$ cat config.mk
export PLATFORM = asap7
export DESIGN_NAME = mem_port_arbiter
export DESIGN_NICKNAME = d
export VERILOG_FILES = /design/src/rtl/mem_port_arbiter_pkg.sv /design/src/rtl/memarb_timer.sv /design/src/rtl/mem_port_arbiter.sv
export SDC_FILE = /design/constraint.sdc
export NUM_CORES = 1
export LEC_CHECK = 0
export BUFFER_PORTS_ARGS = -buffer_cell BUFx2_ASAP7_75t_R
export CAP_MARGIN = 30
export CORE_MARGIN = 1
export CORE_UTILIZATION = 44
export CORNER = BC
export CTS_CLUSTER_DIAMETER = 10
export DETAILED_ROUTE_END_ITERATION = 16
export PLACE_DENSITY = 0.75
export SLEW_MARGIN = 10
export SYNTH_ARGS = -nofsm -noshare
export SYNTH_HDL_FRONTEND = slang
export SYNTH_SLANG_ARGS = --single-unit
$ cat constraint.sdc
# times in ps, capacitances in fF
create_clock -name CLK -period 550 [get_ports CLK]
set_clock_uncertainty 20 [all_clocks]
set_input_delay 27.5 -clock CLK [delete_from_list [all_inputs] [get_ports CLK]]
set_output_delay 27.5 -clock CLK [all_outputs]
set_load 10 [all_outputs]
$ cat src/rtl/mem_port_arbiter_pkg.sv
// Shared types and constants for the memory port arbiter: FSM states,
// requester IDs and the response-timeout counter sizing.
package mem_port_arbiter_pkg;

    typedef enum logic [1:0] {
        IDLE,
        BUSY,
        RESP
    } state_t;

    localparam logic PORT_IF   = 1'b0;
    localparam logic PORT_DATA = 1'b1;

    localparam int unsigned DEFAULT_TIMEOUT = 15;
    localparam int unsigned CNT_W           = 8;

endpackage

$ cat src/rtl/memarb_timer.sv
// Clearable saturating response-timeout counter; expired flags the last
// BUSY cycle allowed before an abort (count == TIMEOUT-1).
module memarb_timer
    import mem_port_arbiter_pkg::*;
#(
    parameter int unsigned TIMEOUT = DEFAULT_TIMEOUT
) (
    input  logic clk,
    input  logic rst,
    input  logic clr,
    input  logic en,
    output logic expired
);

    localparam logic [CNT_W-1:0] LIMIT = CNT_W'(TIMEOUT - 1);

    logic [CNT_W-1:0] count;

    always_ff @(posedge clk or posedge rst) begin
        if (rst) begin
            count <= '0;
        end else if (clr) begin
            count <= '0;
        end else if (en && (count != '1)) begin
            count <= count + 1'b1;
        end
    end

    assign expired = (count == LIMIT);

endmodule

$ cat src/rtl/mem_port_arbiter.sv
// Two-port (fetch/data) arbiter and sequencer for the shared memory port.
// Define MEMARB_ROUND_ROBIN_EN for round-robin ties; default is data-port priority.
module mem_port_arbiter
    import mem_port_arbiter_pkg::*;
#(
    parameter int unsigned TIMEOUT = DEFAULT_TIMEOUT
) (
    input  logic        CLK,
    input  logic        RST,
    input  logic        REQ0,
    input  logic [31:0] ADDR0,
    input  logic        REQ1,
    input  logic [31:0] ADDR1,
    input  logic        WE1,
    input  logic [31:0] WDATA1,
    output logic        SEL,
    output logic        MEM_REQ,
    output logic        MEM_WE,
    output logic [31:0] MEM_ADDR,
    output logic [31:0] MEM_WDATA,
    input  logic        MEM_RDY,
    input  logic [31:0] MEM_RDATA,
    output logic [31:0] RDATA,
    output logic        DONE0,
    output logic        DONE1,
    output logic        ERR
);

    state_t state;
    logic   grant;
    logic   winner;
    logic   expired;
`ifdef MEMARB_ROUND_ROBIN_EN
    logic   last;
`endif

    assign grant = (state == IDLE) && (REQ0 || REQ1);

    always_comb begin
        winner = REQ1 ? PORT_DATA : PORT_IF;
`ifdef MEMARB_ROUND_ROBIN_EN
        if (REQ0 && REQ1) winner = ~last;
`endif
    end

    memarb_timer #(
        .TIMEOUT(TIMEOUT)
    ) u_timer (
        .clk    (CLK),
        .rst    (RST),
        .clr    (grant),
        .en     (state == BUSY),
        .expired(expired)
    );

    always_ff @(posedge CLK or posedge RST) begin
        if (RST) begin
            state     <= IDLE;
            SEL       <= PORT_IF;
            MEM_REQ   <= 1'b0;
            MEM_WE    <= 1'b0;
            MEM_ADDR  <= '0;
            MEM_WDATA <= '0;
            RDATA     <= '0;
            DONE0     <= 1'b0;
            DONE1     <= 1'b0;
            ERR       <= 1'b0;
`ifdef MEMARB_ROUND_ROBIN_EN
            last      <= PORT_DATA;
`endif
        end else begin
            // completion pulses and ERR are only ever high in RESP
            DONE0 <= 1'b0;
            DONE1 <= 1'b0;
            ERR   <= 1'b0;
            case (state)
                IDLE: begin
                    if (grant) begin
                        SEL       <= winner;
                        MEM_ADDR  <= (winner == PORT_DATA) ? ADDR1 : ADDR0;
                        MEM_WE    <= (winner == PORT_DATA) && WE1;
                        MEM_WDATA <= WDATA1;
                        MEM_REQ   <= 1'b1;
                        state     <= BUSY;
`ifdef MEMARB_ROUND_ROBIN_EN
                        last      <= winner;
`endif
                    end
                end
                BUSY: begin
                    if (MEM_RDY || expired) begin
                        RDATA   <= (MEM_RDY && !MEM_WE) ? MEM_RDATA : '0;
                        ERR     <= !MEM_RDY;
                        DONE0   <= (SEL == PORT_IF);
                        DONE1   <= (SEL == PORT_DATA);
                        MEM_REQ <= 1'b0;
                        state   <= RESP;
                    end
                end
                RESP:    state <= IDLE;
                default: state <= IDLE;
            endcase
        end
    end

endmodule

==> metrics.md, run 1 <==
| Metric | Value |
|---|---|
| RSZ-0062 raised after global routing | `false` |
| Largest net degree at the start of global routing | `69` |
| Largest cells by area after synthesis | `DFFASRHQNx1 (55%), INVx1 (8.1%), OA211x2 (5.6%)` |
| Worst R2R Setup Slack | `247 ps` |
| Clock buffer depth | `2` |
| Cell count after synthesis | `524` |
| Chip height | `15.20 um` |
| First-pass GRT wire length | `3.081 mm` |
| Avg Inst Size Synth | `0.1464 sq um` |
| Total grt overflow | `0` |
| Outcome | `finished clean` |
| CTS tree | `built` |
| Die ar. | `231.2 sq um` |
| Core Rows | `48` |
| Final period util | `55.07%` |
| Worst VDD drop | `4.065 mV` |
| HPWL Detailed | `1.282 mm` |
| R2r startpoint | `state[0]` |
| Critical path class | `flip-flop to flip-flop` |
| Hold Path Class | `input port to flip-flop` |
| Starting Density | `44.93%` |
| Area delta synth->final | `66.42%` |
| DRT iter0 DRCs | `222` |
| H-tree levels | `3` |
| Slowest library cell on the worst path | `OA211x2` |
| Max incr delay on CP | `65 ps` |
| Slew HR | `35.66%` |
| Max Cap Viol | `0` |
| CP cell instances | `AND2x2 -> OA21x2 -> OA211x2 -> BUFx2 -> AOI21x1 -> BUFx2` |
| Final setup violation count | `0` |
| Drc violations | `0` |
| Final total power | `2.172 mW` |
| Number of library cell types mapped by synthesis | `25` |
| Vias in the first global route | `6373` |
| Post_cts resized | `0` |
| Setup tns final | `0 ps` |
| WP buf/inv | `2` |
| I/O pins | `236` |
| Post-synth top area cell | `DFFASRHQNx1` |
| Slew Viols, Final | `0` |
| WP data arrival | `321 ps` |
| Required time of the worst setup path | `568 ps` |
| Leakage | `62.15 nW` |
| Worst slew pin tran | `205.9 ps` |
| # diodes | `0` |
| Yosys reg bits | `112` |
| Core area | `170.8 sq um` |
| Final ANT Viol Nets | `0` |
| DRT Wirelength | `2.179 mm` |
| Via/cell ratio | `5.732` |
| Yosys warning count | `1` |
| Worst-Skew Late Latency | `51 ps` |
| DRT Pass-1 Iters | `4` |
| # clock sinks | `112` |
| Total GRT Usage | `10.27%` |
| CP endpoint kind | `flip-flop` |
| CP most frequent cell | `BUFx2` |
| Top cell type's share of synthesized area | `55.34%` |
| CP startpoint | `state[0]` |
| Per-cell routed wire length | `1.666 um` |
| CTS Buf Count | `9` |
| Final hold violations | `0` |
| Root buffer cell | `BUFx4` |
| Routed vias | `7497` |
| Post-synthesis sequential area ratio | `55.34%` |
| Pwr dens | `17010 mW/mm^2` |
| Top delay family on crit path | `compound AO/OA/AOI/OAI gates` |
| Chip Width | `15.20 um` |
| RePlAce Congestion | `0.5570` |
| Share of cells above drive strength 1 | `61.30%` |
| Achievable Freq | `3301 MHz` |
| Crit-path max FO | `66` |
| Commonest non-fill, non-tap cell in the layout | `BUFx2` |
| Mapped Area | `76.72 sq um` |
| Most frequent cells in the layout | `BUFx2 (584), INVx1 (141), DFFASRHQNx1 (112), TIEHIx1 (112), OA211x2 (37)` |
| Fin crit period | `302.9 ps` |
| Hold Startpoint | `ADDR0[10]` |
| Startpoint types | `flip-flop` |
| PortBufs | `235` |
| Clock slew at reported path FFs | `27 ps` |
| Post-CTS Setup Bufs | `0` |
| Final net count | `1341` |
## logic make-up (layout without fill, tap and decap cells)
logic type / count (synthesis) / after routing / share of synthesized area [%]
buffers and inverters: 171 / 748 / 11.14
AOI/OAI and AO/OA: 145 / 145 / 22.41
DFF: 112 / 112 / 55.34
and+or+nand+nor: 95 / 95 / 11.06
other: 1 / 112 / 0.05701
## cell type report
class | count | area [sq um]
repair buffers | 589 | 43.73
tie cells | 112 | 4.899
multi-input cells | 240 | 25.68
well taps | 96 | 2.799
inverters | 143 | 6.284
flip-flops and latches | 112 | 42.46
clock buffers | 10 | 0.9914
clock inverters | 6 | 0.8456
fillers | 793 | 43.08
## what timing repair did
item / in CTS / in global routing
hold buffers: 193 / 155
endpoints found under the setup margin: 0 / 0
hold endpoints to repair: 144 / 52
## path summary, 6_finish.rpt
kind | end | cells past startpoint
max in group asynchronous | RDATA[17] | 7
worst min register to register | u_timer.count[7] | 1
min in group asynchronous | MEM_ADDR[19] | 6
worst max-delay path | MEM_ADDR[12] | 6
worst max register to register | MEM_ADDR[12] | 6
worst min-delay path | MEM_ADDR[10] | 6
## power breakdown
| part | switching [mW] | total, mW | internal, mW | leakage (nW) |
|---|---|---|---|---|
| Combinational | 0.853 | 1.42 | 0.563 | 47.8 |
| Clock | 0.111 | 0.162 | 0.0516 | 1.24 |
| Sequential | 0.0765 | 0.594 | 0.517 | 13.1 |
## sequential cells by signal, summed over array words and instances, names as in the netlist
name / count
MEM_ADDR: 32
MEM_WDATA: 32
RDATA: 32
u_timer.count: 8
state: 2
DONE0: 1
DONE1: 1
ERR: 1
MEM_REQ: 1
MEM_WE: 1
SEL: 1
## routing by layer
layer	routed length, um	up-vias	track usage, %
M7	0	-	0
M6	0	0	0
M5	96	0	3.628
M4	322	114	5.548
M3	1082	614	19.30
M2	677	3867	22.43
M1	-	2902	-
## synthesized netlist by cell type
library cell  number
OAI21x1            4
OA21x2            33
INVx1            142
TIEHIx1            1
OA211x2           37
AOI21x1           34
AO22x1             4
AND3x1             3
AND5x1             1
OR2x2             34
AND2x2             4
AND4x1             1
BUFx3              1
AO32x1             1
AO21x1             4
OR5x1              1
DFFASRHQNx1      112
NAND2x1           36
INVx2              1
AO22x2            28
BUFx2             24
BUFx6f             3
OR4x1              7
NOR2x1             4
OR3x1              4
## tightest hold or removal path: cells and delay by family
kind	cells	cell delay (ps)
compound gates	2	22
buf+inv	4	39
## metrics by stage
step	std cells	setup slack [ps]	hold slack [ps]	cell area [sq um]	util (%)
finish	1308	247.1	1.247	127.7	74.77
global route	1308	241.1	-0.1245	127.7	74.77
CTS	1152	243.4	-32.46	116.1	67.96
detailed placement	943	201.7	17.22	100.2	58.65
global placement	941	204.5	19.27	99.51	58.27
floorplan	635	295.6	3.221	81.58	-
Note: power is estimated with default switching activity, not from simulation.
==> run 2: changes to the inputs <==
--- a/config.mk
+++ b/config.mk
@@ -5,6 +5,7 @@
 export SDC_FILE = /design/constraint.sdc
 export NUM_CORES = 1
 export LEC_CHECK = 0
+export ABC_AREA = 1
 export BUFFER_PORTS_ARGS = -buffer_cell BUFx2_ASAP7_75t_R
 export CAP_MARGIN = 30
 export CORE_MARGIN = 1
==> constraint.sdc (replaced) <==
# times in ps, capacitances in fF
create_clock -name CLK -period 300 [get_ports CLK]
set_clock_uncertainty 20 [all_clocks]
set_input_delay 15 -clock CLK [delete_from_list [all_inputs] [get_ports CLK]]
set_output_delay 15 -clock CLK [all_outputs]
set_load 10 [all_outputs]
==> run 2 against run 1 <==
  * The flow now finishes with violations (negative hold slack, negative setup slack)
  * Setup slack got worse by 290 ps
  * Via count rose by 13%
  * Routed wire length rose by 19%
  * Design area rose by 6.9%
  * Flip-flop and latch count did not move
  * Power rose by 81%
  * Core utilization rose by 1.6 points
  * Clock-buffer cell count rose by 1
  * Synthesized cell count rose by 16%
  * Critical path depth rose by 1
  * Highest routed layer unchanged
  * Worst hold slack got worse by 1.4 ps
  * Largest cell class unchanged
==> metrics.md, run 2 <==
| Metric | Value |
|---|---|
| Startpoint types | `flip-flop` |
| Core Rows | `49 (+2.1%)` |
| Pwr dens | `28780 mW/mm^2 (+69%)` |
| Crit-path max FO | `101 (+53%)` |
| Slew Viols, Final | `0 (unchanged)` |
| Area delta synth->final | `68.19%` |
| CP most frequent cell | `BUFx2` |
| DRT iter0 DRCs | `256 (+15%)` |
| Hold Startpoint | `WDATA1[18]` |
| Routed vias | `8447 (+13%)` |
| Post-synth top area cell | `DFFASRHQNx1` |
| Avg Inst Size Synth | `0.1339 sq um (-8.6%)` |
| Fin Hold WS | `-0.2009 ps (-1.448 ps)` |
| WP data arrival | `370 ps (+49 ps)` |
| Sw Ratio | `50.09% (+2.2 points)` |
| Internal power | `1.960 mW (+73%)` |
| Part of the power in registers | `27.3% (about the same)` |
| R2r startpoint | `state[0]` |
| FF/Latch Area | `42.46 sq um (unchanged)` |
| Share of cells above drive strength 1 | `53.44% (-7.9 points)` |
| Per-cell routed wire length | `1.782 um (+6.9%)` |
| Top delay family on crit path | `compound AO/OA/AOI/OAI gates` |
| WP buf/inv | `3 (+1)` |
| Cell count after synthesis | `606 (+16%)` |
| Final setup violation count | `17 (+17)` |
| Footprint of the multi-input gates | `27.89 sq um (+8.6%)` |
| Required time of the worst setup path | `330 ps (-238 ps)` |
| Via/cell ratio | `5.822 (+1.6%)` |
| # diodes | `0 (unchanged)` |
| Chip Width | `15.58 um (+2.5%)` |
| Post-synthesis sequential area ratio | `52.34% (-3.0 points)` |
| Die ar. | `242.7 sq um (+5.0%)` |
| Final period util | `113.2% (+58 points)` |
| Final hold violations | `1 (+1)` |
| Mapped Area | `81.12 sq um (+5.7%)` |
| Leakage | `64.93 nW (+4.5%)` |
| Worst slew pin tran | `311.1 ps (+105.3 ps)` |
| DRT Wirelength | `2.585 mm (+19%)` |
| Critical path class | `flip-flop to flip-flop` |
| Post_cts resized | `0 (unchanged)` |
| Combinational share of power | `64.2% (-1.0 points)` |
| Commonest cells in the netlist | `INVx1 (176), DFFASRHQNx1 (112), AO21x1 (67), NOR2x1 (43), OAI21x1 (38)` |
| H-tree levels | `3 (unchanged)` |
| Total GRT Usage | `10.54% (+0.28 points)` |
| Core area | `178.6 sq um (+4.6%)` |
| Root buffer cell | `BUFx4` |
| CP cell instances | `NAND2x1 -> NOR2x2 -> BUFx6f -> OA211x2 -> BUFx2 -> AO21x1 -> BUFx2` |
| Violated checks | `negative hold slack, negative setup slack` |
| Clock slew at reported path FFs | `27 ps (about the same)` |
| Hold Path Class | `input port to flip-flop` |
| CP endpoint kind | `flip-flop` |
| Fin crit period | `339.6 ps (+36.74 ps)` |
| Placed Cells incl. Taps | `1020 (+8.2%)` |
| Ys async rst share | `100.0% (unchanged)` |
| Worst VDD drop | `11.66 mV (+190%)` |
| First-pass GRT wire length | `3.321 mm (+7.8%)` |
| Hold path cells | `6 (unchanged)` |
| Most common cell in the netlist | `INVx1` |
| Drc violations | `0 (unchanged)` |
| Slowest library cell on the worst path | `OA211x2` |
| Worst R2R Setup Slack | `-40 ps (-287 ps)` |
| HPWL Detailed | `1.327 mm (+3.5%)` |
| Worst-Skew Late Latency | `51 ps (about the same)` |
| Final net count | `1482 (+11%)` |
| CTS tree | `built` |
| Final total power | `3.927 mW (+81%)` |
| Number of library cell types mapped by synthesis | `27 (+8.0%)` |
| Largest net degree at the start of global routing | `102 (+48%)` |
| Yosys warning count | `1 (unchanged)` |
| Total grt overflow | `0 (unchanged)` |
| Clock buffer depth | `2 (unchanged)` |
| Final ANT Viol Nets | `0 (unchanged)` |
| Worst Hold End | `MEM_WDATA[18]` |
| Fin cells | `1451 (+11%)` |
| Largest cells by area after synthesis | `DFFASRHQNx1 (52%), INVx1 (9.5%), AO21x1 (7.2%)` |
| Setup ws final | `-39.64 ps (-286.7 ps)` |
| I/O pins | `236 (unchanged)` |
| DRT Pass-1 Iters | `4 (unchanged)` |
| R2R cell count | `7 (+1)` |
| Commonest non-fill, non-tap cell in the layout | `BUFx2` |
| Clk pwr share | `8.5% (+1.0 points)` |
| Net Sw Power | `1.967 mW (+89%)` |
| Biggest regs | `MEM_ADDR x32, MEM_WDATA x32, RDATA x32` |
| # clock sinks | `112 (unchanged)` |
| PortBufs | `235 (unchanged)` |
| Vias in the first global route | `6879 (+7.9%)` |
| Slew HR | `2.767% (-33 points)` |
| RSZ-0062 raised after global routing | `false` |
| Yosys reg bits | `112 (unchanged)` |
| Max incr delay on CP | `82 ps (+17 ps)` |
| RePlAce Congestion | `0.5684 (+2.0%)` |
| Chip height | `15.58 um (+2.5%)` |
| Starting Density | `45.42% (+0.49 points)` |
| CTS Buf Count | `9 (unchanged)` |
| Max Cap Viol | `0 (unchanged)` |
| FF-to-FF End | `MEM_ADDR[6]` |
| Fillers | `741 (-6.6%)` |
| Achievable Freq | `2944 MHz (-11%)` |
| Top cell type's share of synthesized area | `52.34% (-3.0 points)` |
| Outcome | `finished, violations left` |
| Post-synth top flop | `DFFASRHQNx1` |
| Most frequent cells in the layout | `BUFx2 (649), INVx1 (175), DFFASRHQNx1 (112), TIEHIx1 (112), AO21x1 (67)` |
-- run 2: cell count changes after synthesis, sizes merged, moves of 31 or more --
cell / change
AO21: +65
OA21: -33
OR2: -34
NOR2: +43
AO22: -31
INV: +37
OAI21: +34
-- run 2: per-layer routing --
layer	track usage (%)	vias to the layer above	wire length, um
M1	-	3228	-
M2	20.92	4351	726
M3	21.51	717	1374
M4	5.602	151	350
M5	3.779	0	133
M6	0	0	0
M7	0	-	0
-- run 2: area by class of cell --
class,count,area share (%)
multi-input combinational,278,20.44
sequential,112,31.12
tie,112,3.591
clock buffer,11,0.9724
inverter,180,5.856
clock inverter,5,0.5236
timing repair buffer,655,35.40
tap,98,2.094
-- run 2: worst min-delay path, cell delays in order --
cell and delay [ps]:
BUFx2 10, BUFx2 12, BUFx2 12, BUFx2 12
AO21x1 13, BUFx2 12
-- run 2: through the flow --
stage / TNS [ps] / worst slack (ps) / instance area, sq um / utilization, %
CTS: 0 / 53.36 / 121.2 / 67.84
finish: -254.0 / -39.64 / 136.4 / 76.39
floorplan: 0 / 58.08 / 85.98 / -
global route: 0 / 0.4647 / 136.4 / 76.39
global placement: 0 / 71.44 / 103.9 / 58.17
detailed placement: 0 / 66.47 / 103.9 / 58.17
-- run 2: worst max path at each step --
| stage | from | end | slack (ps) | cells past startpoint |
|---|---|---|---|---|
| 6_report | state[0] | MEM_ADDR[6] | -40 | 7 |
| 4_1_cts | MEM_WE | MEM_WE | 53 | 2 |
| 2_1_floorplan | RST | DONE0 | 58 | 1 |
| 5_1_grt | state[0] | MEM_ADDR[6] | 0.5 | 7 |
| 3_5_place_dp | state[0] | MEM_ADDR[0] | 66 | 5 |
| 3_3_place_gp | state[1] | RDATA[22] | 71 | 6 |
-- run 2: cell families after synthesis --
logic type	Yosys count	synth area share [%]
AO/OA/AOI/OAI	148	18.85
XOR/XNOR	2	0.4134
buffers and inverters	215	13.30
flip-flops	112	52.34
other	1	0.05392
AND/OR/NAND/NOR	128	15.04
-- run 2: repair_timing --
| action | in CTS | in global routing |
|---|---|---|
| endpoints found under the hold margin | 136 | 112 |
| hold buffers | 209 | 205 |
| setup buffers | 0 | 0 |
-- run 2: power groups by stage --
stage / clock [mW] / sequential [mW] / combinational [mW]
floorplan: 0 / 1.06 / 1.69
global placement: 0 / 1.08 / 2.05
detailed placement: 0 / 1.08 / 2.06
CTS: 0.332 / 1.06 / 2.25
global route: 0.346 / 1.08 / 2.58
finish: 0.333 / 1.07 / 2.52
==> run 3: changes to the inputs <==
--- a/config.mk
+++ b/config.mk
@@ -13,6 +13,7 @@
 export CORNER = BC
 export CTS_CLUSTER_DIAMETER = 10
 export DETAILED_ROUTE_END_ITERATION = 16
+export MAX_ROUTING_LAYER = M5
 export PLACE_DENSITY = 0.75
 export SLEW_MARGIN = 10
 export SYNTH_ARGS = -nofsm -noshare
==> run 3 against run 2 <==
  * The run ends with negative setup slack unresolved
  * Critical path depth decreased by 2
  * Flip-flop and latch count unchanged
  * Clock power decreased by 8.7%
  * Sequential power about the same
  * Sequential share of layout area increased by 0.060 points
  * Critical endpoint is now MEM_ADDR[0]
==> metrics.md, run 3 (synthesized netlist as in run 2, its figures left out) <==
| Metric | Value |
|---|---|
| Startpoint types | `flip-flop` |
| Drc violations | `0 (unchanged)` |
| Core Rows | `49 (unchanged)` |
| DRT iter0 DRCs | `153 (-40%)` |
| Routed vias | `8442 (-0.059%)` |
| Commonest non-fill, non-tap cell in the layout | `BUFx2` |
| R2R cell count | `5 (-2)` |
| Fin crit period | `319.0 ps (-20.64 ps)` |
| Via/cell ratio | `5.810 (-0.20%)` |
| RePlAce Congestion | `0.6103 (+7.4%)` |
| Total GRT Usage | `13.39% (+2.8 points)` |
| CTS Buf Count | `9 (unchanged)` |
| Area delta synth->final | `67.86%` |
| Post_cts resized | `0 (unchanged)` |
| Per-cell routed wire length | `1.738 um (-2.5%)` |
| Final period util | `106.3% (-6.9 points)` |
| Worst-Skew Late Latency | `51 ps (about the same)` |
| DRT Wirelength | `2.525 mm (-2.3%)` |
| Final ANT Viol Nets | `0 (unchanged)` |
| Final setup violation count | `3 (-14)` |
| R2r startpoint | `state[0]` |
| DRT Pass-1 Iters | `4 (unchanged)` |
| Leakage | `64.49 nW (-0.69%)` |
| Chip Width | `15.58 um (unchanged)` |
| Hold Startpoint | `WDATA1[0]` |
| Die ar. | `242.7 sq um (unchanged)` |
| Max Cap Viol | `0 (unchanged)` |
| # clock sinks | `112 (unchanged)` |
| Fillers | `726 (-2.0%)` |
| Vias in the first global route | `6935 (+0.81%)` |
| HPWL Detailed | `1.331 mm (+0.35%)` |
| I/O pins | `236 (unchanged)` |
| Worst slew pin tran | `300.0 ps (-11.12 ps)` |
| Clock buffer depth | `2 (unchanged)` |
| CTS tree | `built` |
| Achievable Freq | `3135 MHz (+6.5%)` |
| Share of cells above drive strength 1 | `53.51% (+0.069 points)` |
| Slew HR | `6.241% (+3.5 points)` |
| Design area | `136.2 sq um (-0.19%)` |
| PortBufs | `235 (unchanged)` |
| Violated checks | `negative setup slack` |
| Largest net degree at the start of global routing | `102 (unchanged)` |
| Hold path cells | `6 (unchanged)` |
| Hold Path Class | `input port to flip-flop` |
| Setup ws final | `-19.00 ps (+20.64 ps)` |
| Slew Viols, Final | `0 (unchanged)` |
| Final total power | `3.860 mW (-1.7%)` |
| Worst VDD drop | `11.60 mV (-0.55%)` |
| # diodes | `0 (unchanged)` |
| Dpl cell area | `103.9 sq um (unchanged)` |
| WP data arrival | `346 ps (-23 ps)` |
| Final hold violations | `0 (-1)` |
| RSZ-0062 raised after global routing | `false` |
| Most frequent cells in the layout | `BUFx2 (653), INVx1 (175), DFFASRHQNx1 (112), TIEHIx1 (112), AO21x1 (67)` |
| Crit-path max FO | `101 (unchanged)` |
| Required time of the worst setup path | `327 ps (-3 ps)` |
| Post-CTS Hold Buffers | `211 (+0.96%)` |
| Post-CTS Setup Bufs | `0 (unchanged)` |
| Outcome | `finished, violations left` |
| Starting Density | `45.42% (unchanged)` |
| CP startpoint | `state[0]` |
| Chip height | `15.58 um (unchanged)` |
| Final net count | `1485 (+0.20%)` |
| Critical path class | `flip-flop to flip-flop` |
| Clock slew at reported path FFs | `25 ps (-2 ps)` |
| Pre-CTS setup slack | `70.24 ps (+3.773 ps)` |
| CP endpoint kind | `flip-flop` |
| Root buffer cell | `BUFx4` |
| H-tree levels | `3 (unchanged)` |
| Core area | `178.6 sq um (unchanged)` |
| Setup tns final | `-41.80 ps (+212.2 ps)` |
| Pwr dens | `28350 mW/mm^2 (-1.5%)` |
| Biggest regs | `MEM_ADDR x32, MEM_WDATA x32, RDATA x32` |
| First-pass GRT wire length | `3.267 mm (-1.6%)` |
| Total grt overflow | `0 (unchanged)` |
run 3: cell count changes in the layout (fill, tap and decap cells not counted):
cell,change
CKINVDCx8,-1
INVx3,+1
BUFx12,-1
INVx5,-1
BUFx16f,-1
BUFx2,+4
CKINVDCx6p67,+1
run 3: final timing paths:
kind | endpoint | slack [ps]
worst min-delay path | MEM_WDATA[0] | 2
min in group asynchronous | state[0] | 11
worst max-delay path | MEM_ADDR[0] | -19
max in group asynchronous | MEM_ADDR[30] | 187
worst min register to register | RDATA[16] | 19
worst max register to register | MEM_ADDR[0] | -19
run 3: stage by stage:
step / std cells / util (%) / hold WS, ps
after global placement: 1020 / 58.17 / 9.789
after detailed placement: 1020 / 58.17 / 9.833
after global routing: 1453 / 76.24 / 0.3153
final: 1453 / 76.24 / 2.120
after CTS: 1246 / 67.80 / -37.82
after floorplan: 717 / - / -2.081
run 3: cell type report:
| cell class | count | area [sq um] | area share [%] |
|---|---|---|---|
| timing repair buffer | 658 | 48.27 | 35.45 |
| sequential | 112 | 42.46 | 31.18 |
| multi-input combinational | 278 | 27.89 | 20.48 |
| inverter | 180 | 7.990 | 5.867 |
| tie | 112 | 4.899 | 3.597 |
| tap | 98 | 2.858 | 2.099 |
| clock buffer | 10 | 1.094 | 0.8030 |
| clock inverter | 5 | 0.7144 | 0.5246 |
run 3: where the power goes:
part           internal [mW]  switching, mW  total [mW]
clock network          0.102          0.203       0.304
logic                  0.910           1.57        2.48
registers              0.899          0.173        1.07
run 3: critical path: stages (launching register included):
cell,delay (ps)
DFFASRHQNx1,53
NAND2x1,17
NOR2x2,13
BUFx6f,23
OA211x2,82
AO21x1,17
run 3: layer usage:
layer / track usage [%] / routed length [um] / up-vias
M1: - / - / 3233
M2: 21.41 / 795 / 4334
M3: 20.49 / 1279 / 730
M4: 4.459 / 304 / 145
M5: 4.298 / 145 / 0
M6: - / 0 / 0
M7: - / 0 / -
